File: src/rtl/ram_pkg.sv
// Shared types and helpers for the multi-read-port RAM and its clear sequencer.
// The word merge is written once here so the write path and the read bypass agree on it.
package ram_pkg;

  typedef enum logic {
    CLEAR = 1'b0,
    IDLE  = 1'b1
  } state_e;

  localparam int unsigned DEF_ADDR_W = 4;
  localparam int unsigned DEPTH      = 2 ** DEF_ADDR_W;

  // Widest word the merge helper handles; callers zero-extend and truncate.
  localparam int unsigned MAX_W = 64;

  function automatic logic [MAX_W-1:0] merge_word(input logic [MAX_W-1:0] old_w,
                                                  input logic [MAX_W-1:0] data_w,
                                                  input logic [MAX_W-1:0] mask_w);
    return (old_w & ~mask_w) | (data_w & mask_w);
  endfunction

endpackage

File: src/rtl/ram_clear_fsm.sv
// Clear sequencer: sweeps zeros through every word after reset or a clear request,
// and gates the user write port while the sweep runs.
module ram_clear_fsm
  import ram_pkg::*;
#(
  parameter int unsigned ADDR_W = 4
) (
  input  logic              clk,
  input  logic              rst,
  input  logic              clr_req,
  output logic              busy,
  output logic              wr_ready,
  output logic              clr_we,
  output logic [ADDR_W-1:0] clr_addr
);

  state_e              state_q;
  logic [ADDR_W-1:0]   clr_ptr_q;
  logic                busy_q;
  logic                wr_ready_q;

  // NOTE: all state here is sequential, so every assignment is non-blocking (<=);
  // blocking assignments would make the update order depend on statement order.
  always_ff @(posedge clk) begin
    if (rst) begin
      state_q    <= CLEAR;
      clr_ptr_q  <= '0;
      busy_q     <= 1'b1;
      wr_ready_q <= 1'b0;
    end else begin
      case (state_q)
        CLEAR: begin
          clr_ptr_q <= clr_ptr_q + ADDR_W'(1);
          // The pointer wraps to 0 on its own as the last word is cleared.
          if (&clr_ptr_q) begin
            state_q    <= IDLE;
            busy_q     <= 1'b0;
            wr_ready_q <= 1'b1;
          end
        end
        IDLE: begin
          if (clr_req) begin
            state_q    <= CLEAR;
            clr_ptr_q  <= '0;
            busy_q     <= 1'b1;
            wr_ready_q <= 1'b0;
          end
        end
        default: state_q <= CLEAR;
      endcase
    end
  end

  assign busy     = busy_q;
  assign wr_ready = wr_ready_q;
  assign clr_we   = (state_q == CLEAR);
  assign clr_addr = clr_ptr_q;

endmodule

File: src/rtl/ram_mp.sv
// Multi-read-port RAM with one bit-masked write port, a zeroing clear sweep,
// and optional registered reads with write-first bypass.
module ram_mp
  import ram_pkg::*;
#(
  parameter int unsigned DATA_W = 16,
  parameter int unsigned ADDR_W = 4,
  parameter int unsigned NUM_RD = 2,
  parameter int unsigned REG_RD = 0
) (
  input  logic                     clk,
  input  logic                     rst,
  input  logic                     wr_en,
  input  logic [ADDR_W-1:0]        wr_addr,
  input  logic [DATA_W-1:0]        wr_data,
  input  logic [DATA_W-1:0]        wr_mask,
  output logic                     wr_ready,
  input  logic [NUM_RD*ADDR_W-1:0] rd_addr,
  output logic [NUM_RD*DATA_W-1:0] rd_data,
  input  logic                     clr_req,
  output logic                     busy
);

  localparam int unsigned WORDS = 2 ** ADDR_W;

  logic [DATA_W-1:0] mem_q [WORDS];
  logic              clr_we;
  logic [ADDR_W-1:0] clr_addr;
  logic              wr_fire;
  logic [DATA_W-1:0] wr_word_d;

  ram_clear_fsm #(
    .ADDR_W (ADDR_W)
  ) u_clear_fsm (
    .clk      (clk),
    .rst      (rst),
    .clr_req  (clr_req),
    .busy     (busy),
    .wr_ready (wr_ready),
    .clr_we   (clr_we),
    .clr_addr (clr_addr)
  );

  assign wr_fire   = wr_en & wr_ready;
  assign wr_word_d = DATA_W'(merge_word(MAX_W'(mem_q[wr_addr]), MAX_W'(wr_data), MAX_W'(wr_mask)));

  // NOTE: the array has no reset branch; the clear sweep zeroes it one word per cycle,
  // which keeps it mappable onto RAM macros that cannot be reset in one cycle.
  always_ff @(posedge clk) begin
    if (clr_we) begin
      mem_q[clr_addr] <= '0;
    end else if (wr_fire) begin
      mem_q[wr_addr] <= wr_word_d;
    end
  end

  for (genvar k = 0; k < NUM_RD; k++) begin : g_rd
    logic [ADDR_W-1:0] addr_k;
    assign addr_k = rd_addr[k*ADDR_W +: ADDR_W];

    if (REG_RD != 0) begin : g_reg
      logic [DATA_W-1:0] rd_d;
      logic [DATA_W-1:0] rd_q;

      // NOTE: rd_d gets a default before the overrides so no path leaves it unassigned,
      // which would otherwise infer a latch.
      always_comb begin
        rd_d = mem_q[addr_k];
        if (clr_we && (clr_addr == addr_k)) begin
          rd_d = '0;
        end else if (wr_fire && (wr_addr == addr_k)) begin
          rd_d = wr_word_d;
        end
      end

      always_ff @(posedge clk) begin
        if (rst) begin
          rd_q <= '0;
        end else begin
          rd_q <= rd_d;
        end
      end

      assign rd_data[k*DATA_W +: DATA_W] = rd_q;
    end else begin : g_comb
      assign rd_data[k*DATA_W +: DATA_W] = mem_q[addr_k];
    end
  end

endmodule

File: config.mk
export PLATFORM = ihp-sg13g2
export DESIGN_NAME = ram_mp
export DESIGN_NICKNAME = d
export VERILOG_FILES = /design/src/rtl/ram_pkg.sv /design/src/rtl/ram_clear_fsm.sv /design/src/rtl/ram_mp.sv
export SDC_FILE = /design/constraint.sdc
export NUM_CORES = 1
export LEC_CHECK = 0
export ABC_CLOCK_PERIOD_IN_PS = 1500
export BUFFER_PORTS_ARGS = -buffer_cell sg13g2_buf_1
export CORE_MARGIN = 20
export CORE_UTILIZATION = 40
export CTS_CLUSTER_SIZE = 4
export DETAILED_ROUTE_END_ITERATION = 12
export GPL_ROUTABILITY_DRIVEN = 0
export SLEW_MARGIN = 20
export SYNTH_ARGS = -nofsm -noshare
export SYNTH_HDL_FRONTEND = slang
export SYNTH_HIERARCHICAL = 1
export SYNTH_SLANG_ARGS = --single-unit
File: constraint.sdc
create_clock -name clk -period 1.5 [get_ports clk]
set_input_delay 0.225 -clock clk [delete_from_list [all_inputs] [get_ports clk]]
set_output_delay 0.225 -clock clk [all_outputs]
set_load 0.02 [all_outputs]
==> impl_metrics.toml, run 1 <==
[sta]
finalHoldViolations = 0
rsz0062_at_grt = "yes"
worst_pin_slew_ns = 0.324
drv_slew = 0
holdWs_ns = 0.159
period_share_pct = 97.0
min_period_ns = 1.46
setup_violations = 0
max_freq_ghz = 0.687
drv_fanout = 1
slew_headroom_pct = 87.1
finClkSkew_ns = 0.00737

[final_layout]
finalNetCount = 1683
drive_above_1_share_pct = 20.9
final_core_util_pct = 50.3
area.growth.synth_to_final_pct = 23.0
diodes = 0

[job]
max_cap_violations = 0

[logic_synthesis]
ys_warn_count = 4
syn_area_per_cell_um2 = 28.2
syn-cell-area_um2 = 31700
yosys.area.top_type = "dfrbpq_1"
yosysMostFrequentCell = "mux2_1"
netlist_instances = 1125
synth_area_leaders = "dfrbpq_1 (41%), mux4_1 (23%), mux2_1 (22%), buf_8 (3.2%), buf_16 (3.1%)"
ys_ff_latch = 263
synth_top_cell_area_share_pct = 40.6
yosysSeqAreaShare_pct = 40.6
synth_common_cells = "mux2_1 (383), dfrbpq_1 (263), mux4_1 (192)"
synthDistinctLibCells = 35
synth_ff_type = "dfrbpq_1"

[placement]
dp.final_hpwl_um = 51000
port_buffers = 81

[setup_path]
r2r_cells = 8
endpoint_kind = "output pin"
crit_family = "buffers and inverters"
r2r-start = "u_clear_fsm/state_q$_SDFF_PP0_"
cp_common_cell = "buf_1"
regToRegEndpoint = "mem_q[14][1]$_DFFE_PP_"
reg2reg_slack_ns = 0.11
crit_type = "in -> out"
crit_buf_inv = 4
path_cells = "buf_1 -> buf_8 -> buf_1 -> mux4_1 -> mux4_1 -> buf_1"
slowest_stage = "mux4_1"
critPathArrivalTime_ns = 1.23
slowest_delay_ns = 0.27
crit_fanout = 8
startpoint_type = "primary input"
required_ns = 1.27

[global_routing]
grt_pass1_vias = 12100
grt_overflow_total = 0
grt_pass1_wl_um = 101000
grt_max_degree = 17
antenna_found_initial = 0
grtUsageTotal_pct = 8.73

[clock_tree]
htreeDepth = 4
clk_path_buf_depth = 3
clock_latency_ns = 0.32
cts-root-buf = "buf_16"
tritoncts = "done"
holdBufCountCts = 0
cts.sinks = 263
cts_inserted_buffers = 83
clkTransAtPathRegs_ns = 0.02

[floorplanning]
row_count = 73
fp.coreArea_um2 = 77600
die_area_um2 = 103000
pin_count = 82
die_y_um = 322
die_w_um = 322
taps = 0
start_util_pct = 40.9

[route]
num_vias = 11100
wl_um = 69100
drc = 0
drt_iter0_drc = 563
firstDrtPassIters = 5
via_per_inst = 6.75
wl_per_cell_um = 41.9
postRouteAntennaNets = 0

[pwr]
comb_power_share_pct = 6.5
seqPwrFrac_pct = 40.4
pwr_density_cell_nw_per_um2 = 606
p_leak_nw = 2760
swShare_pct = 16.3
vdd_drop_max_uv = 12300
p_int_w = 0.0198
power_frac_clock_pct = 53.2
switching_power_w = 0.00386

[worst_hold_path]
hold_class = "in -> reg"
holdPathEnd = "u_clear_fsm/clr_addr[2]$_SDFFE_PP0P_"
hp-start = "rst"
hold_path_depth = 2

[status]
status = "finished, violations left"
violations = "max-fanout violations"
-- timing repair --
item | CTS | global route
endpoints found under the hold margin | 0 | 0
gates resized for setup | 11 | 18
pin swaps | 4 | 3
endpoints found under the setup margin | 257 | 269
setup buffers | 4 | 0
-- kinds of logic (layout without fill, tap and decap cells) --
group,Yosys count,in the layout,synth area share [%]
flops,263,263,40.6
other cells,2,263,0.0457
mux,575,575,44.9
compound gates,27,27,0.907
buf+inv,150,412,9.01
simple gates,107,107,4.45
xor+xnor,1,1,0.0457
-- layout make-up --
cell class	instances	area [um^2]
Clock buffer	97	4400
Multi-Input combinational cell	710	16000
Timing Repair Buffer	305	3780
Fill cell	3998	38600
Sequential cell	263	12900
Inverter	9	74.4
Clock inverter	1	5.44
Tie cell	263	1910
-- worst max path at each step --
| stage | from | to | slack (ns) | cells past startpoint |
|---|---|---|---|---|
| 2_1_floorplan | rd_addr[2] | rd_data[0] | 0.09 | 5 |
| 3_3_place_gp | wr_addr[0] | mem_q[1][10]$_DFFE_PP_ | -0.18 | 9 |
| 3_5_place_dp | wr_addr[0] | mem_q[9][3]$_DFFE_PP_ | -0.42 | 10 |
| 4_1_cts | rd_addr[2] | rd_data[11] | 0.002 | 6 |
| 5_1_grt | rd_addr[6] | rd_data[26] | -0.02 | 6 |
| 6_report | rd_addr[6] | rd_data[26] | 0.04 | 6 |
-- sequential cells by signal, indices dropped and copies added (netlist names) --
register and count:
u_clear_fsm/clr_addr 4, u_clear_fsm/wr_ready 1, mem_q 256, u_clear_fsm/busy 1, u_clear_fsm/state_q 1
-- through the flow --
step           TNS [ns]  std cells  instance area [um^2]  worst slack [ns]  power, W
4_1_cts               0       1649                 39000           0.00157    0.0237
6_report              0       1648                 39000            0.0443    0.0237
5_1_grt         -0.0559       1648                 39000           -0.0218    0.0241
3_3_place_gp     -20.83       1544                 34500            -0.177    0.0111
3_5_place_dp     -56.66       1547                 34500            -0.419    0.0111
2_1_floorplan         0       1386                 33600            0.0918    0.0108
-- metal layers --
layer	track usage, %	wire length [um]	up-vias
Metal4	0.356	2230	0
Metal5	0	0	-
Metal2	21.1	35600	5339
Metal1	-	-	5601
Metal3	14.2	31200	181
-- worst register-to-register path: stages, from the launching register on --
cell,delay (ns)
dfrbpq_2,0.21
inv_4,0.04
nand3b_1,0.10
buf_4,0.11
buf_8,0.09
nor3_2,0.15
a22oi_1,0.20
buf_2,0.20
mux2_1,0.16
-- power by group through the flow --
| stage | clock network [W] | logic, W | registers (W) |
|---|---|---|---|
| after CTS | 0.0126 | 0.00152 | 0.00955 |
| after detailed placement | 0 | 0.00151 | 0.00962 |
| after global placement | 0 | 0.00150 | 0.00962 |
| after global routing | 0.0130 | 0.00160 | 0.00955 |
| final | 0.0126 | 0.00153 | 0.00955 |
| after floorplan | 0 | 0.00120 | 0.00961 |
-- cells in the final DEF (no fill, tap or decap) --
master      n
a21o_1      2
a21o_2      1
a21oi_1     8
a221oi_1    1
a22oi_1    14
and2_1      4
and3_1      2
buf_1     117
buf_16     99
buf_2      73
buf_4      54
buf_8      59
dfrbpq_1  262
dfrbpq_2    1
inv_1       4
inv_2       2
inv_4       4
mux2_1    383
mux4_1    192
nand2_1     3
nand2b_1    7
nand2b_2    1
nand3_1     1
nand3b_1    4
nor2_1      7
nor2_2      2
nor2b_1    17
nor3_1      8
nor3_2     32
nor4_2     15
o21ai_1     1
or2_1       2
or2_2       1
or3_1       1
tiehi     263
xor2_1      1
Power figures use the tool's default switching activity.
==> run 2: changes to the inputs <==
--- a/config.mk
+++ b/config.mk
@@ -12,6 +12,7 @@
 export CTS_CLUSTER_SIZE = 4
 export DETAILED_ROUTE_END_ITERATION = 12
 export GPL_ROUTABILITY_DRIVEN = 0
+export GPL_TIMING_DRIVEN = 0
 export SLEW_MARGIN = 20
 export SYNTH_ARGS = -nofsm -noshare
 export SYNTH_HDL_FRONTEND = slang
==> impl_metrics.toml, run 2 (same netlist as run 1, synthesis figures left out) <==
[route]
drt_iter0_drc = 808
metal2_length_um = 44800
postRouteAntennaNets = 0
firstDrtPassIters = 5
dr_wl_metal4_um = 4440
metal3WireLength_um = 42000
wl_um = 91300
num_vias = 12200
wl_per_cell_um = 53.3
drc = 0
via_per_inst = 7.12

[sta]
slew_headroom_pct = 89.0
drv_fanout = 1
max_freq_ghz = 0.674
setup_violations = 0
rsz0062_at_grt = "yes"
finClkSkew_ns = 0.0144
period_share_pct = 98.9
finalHoldViolations = 0
drv_slew = 0
min_period_ns = 1.48
fin_ws_ns = 0.0163
holdWs_ns = 0.143
worst_pin_slew_ns = 0.275

[floorplanning]
die_y_um = 322
start_util_pct = 40.9
fp.coreArea_um2 = 77600
die_area_um2 = 103000
taps = 0
row_count = 73
pin_count = 82
die_w_um = 322

[global_routing]
antenna_found_initial = 0
grt_max_degree = 17
grtUsageTotal_pct = 11.5
grt_pass1_wl_um = 125000
grt_pass1_vias = 12700
grt_overflow_total = 0

[clock_tree]
cts_inserted_buffers = 83
cts-root-buf = "buf_16"
cts.sinks = 263
clock_latency_ns = 0.32
tritoncts = "done"
htreeDepth = 4
holdBufCountCts = 0
clk_path_buf_depth = 3
clkTransAtPathRegs_ns = 0.02

[final_layout]
area.growth.synth_to_final_pct = 35.3
largest_reg_flops = 256
final_common_cell = "mux2_1"
final_cell_mix = "mux2_1 (383), tiehi (263), dfrbpq_1 (262)"
diodes = 0
largest_register = "mem_q"
final_core_util_pct = 55.3
final_cells = 1714
drive_above_1_share_pct = 25.8
finalNetCount = 1749

[status]
violations = "max-fanout violations"
status = "finished, violations left"

[pwr]
p_leak_nw = 2630
vdd_drop_max_uv = 9990
power_w = 0.0242
pwr_density_cell_nw_per_um2 = 563

[setup_path]
crit_type = "in -> reg"
endpoint_kind = "register"
r2r_cells = 11
required_ns = 1.69
startpoint_type = "primary input"
crit_fanout = 8
critPathArrivalTime_ns = 1.67

[job]
max_cap_violations = 0

[placement]
port_buffers = 69
preCtsSetupSlack_ns = -1.59
placed_cells = 1544
dp.final_hpwl_um = 65500

[worst_hold_path]
hold_class = "in -> reg"
hold_path_depth = 2
[run 2: changes by cell type in the layout (fill, tap and decap cells not counted), moves of 3 or more]
| cell | change |
|---|---|
| buf_4 | -3 |
| buf_16 | +69 |
| nor3_1 | -3 |
| buf_1 | -28 |
| nor3_2 | +3 |
| buf_2 | -23 |
| buf_8 | +51 |
[run 2: report_power, final]
group | internal, W | total [W] | switching [W]
sequential | 0.00954 | 0.00955 | 0.0000161
combinational | 0.00114 | 0.00195 | 0.000806
clock | 0.00935 | 0.0127 | 0.00332
total | 0.0200 | 0.0242 | 0.00415
[run 2: per-stage QoR]
stage / TNS [ns] / cell area, um^2
2_1_floorplan: 0 / 33600
3_5_place_dp: -348.22 / 34800
6_report: 0 / 42900
3_3_place_gp: -17.82 / 34100
4_1_cts: -1.17 / 42700
5_1_grt: -0.231 / 42900
[run 2: per-layer routing]
metal	part of all wire [%]	vias up	global-route usage, %
Metal1	-	5742	-
Metal4	4.9	4	0.505
Metal3	46	447	19.2
Metal2	49	6014	27.1
Metal5	0.044	-	0
[run 2: worst max-delay path, stage by stage]
cell    delay [ns]
buf_8         0.06
buf_4         0.12
buf_2         0.25
mux2_1        0.18
mux4_1        0.21
nor3_2        0.05
nor4_2        0.16
buf_8         0.12
buf_16        0.07
buf_4         0.11
mux2_1        0.12
[run 2: cell type report]
class	count	area, um^2
Fill cell	3709	34700
Multi-Input combinational cell	710	16000
Sequential cell	263	12900
Clock buffer	97	4400
Timing Repair Buffer	233	4050
Buffer	138	3610
Tie cell	263	1910
Inverter	9	81.6
Clock inverter	1	5.44
[run 2: worst paths after layout]
| path | to | slack (ns) | startpoint |
|---|---|---|---|
| max | mem_q[12][13]$_DFFE_PP_ | 0.02 | wr_addr[0] |
| min | u_clear_fsm/clr_addr[0]$_SDFFE_PP0P_ | 0.14 | rst |
| max reg2reg | mem_q[8][9]$_DFFE_PP_ | 0.04 | u_clear_fsm/state_q$_SDFF_PP0_ |
| min reg2reg | u_clear_fsm/busy$_SDFFE_PP1P_ | 0.29 | u_clear_fsm/busy$_SDFFE_PP1P_ |
[run 2: timing repair]
action | 4_1_cts | 5_1_grt
gates resized for setup | 392 | 42
pin swaps | 25 | 10
setup buffers | 69 | 13
setup endpoints to repair | 288 | 243
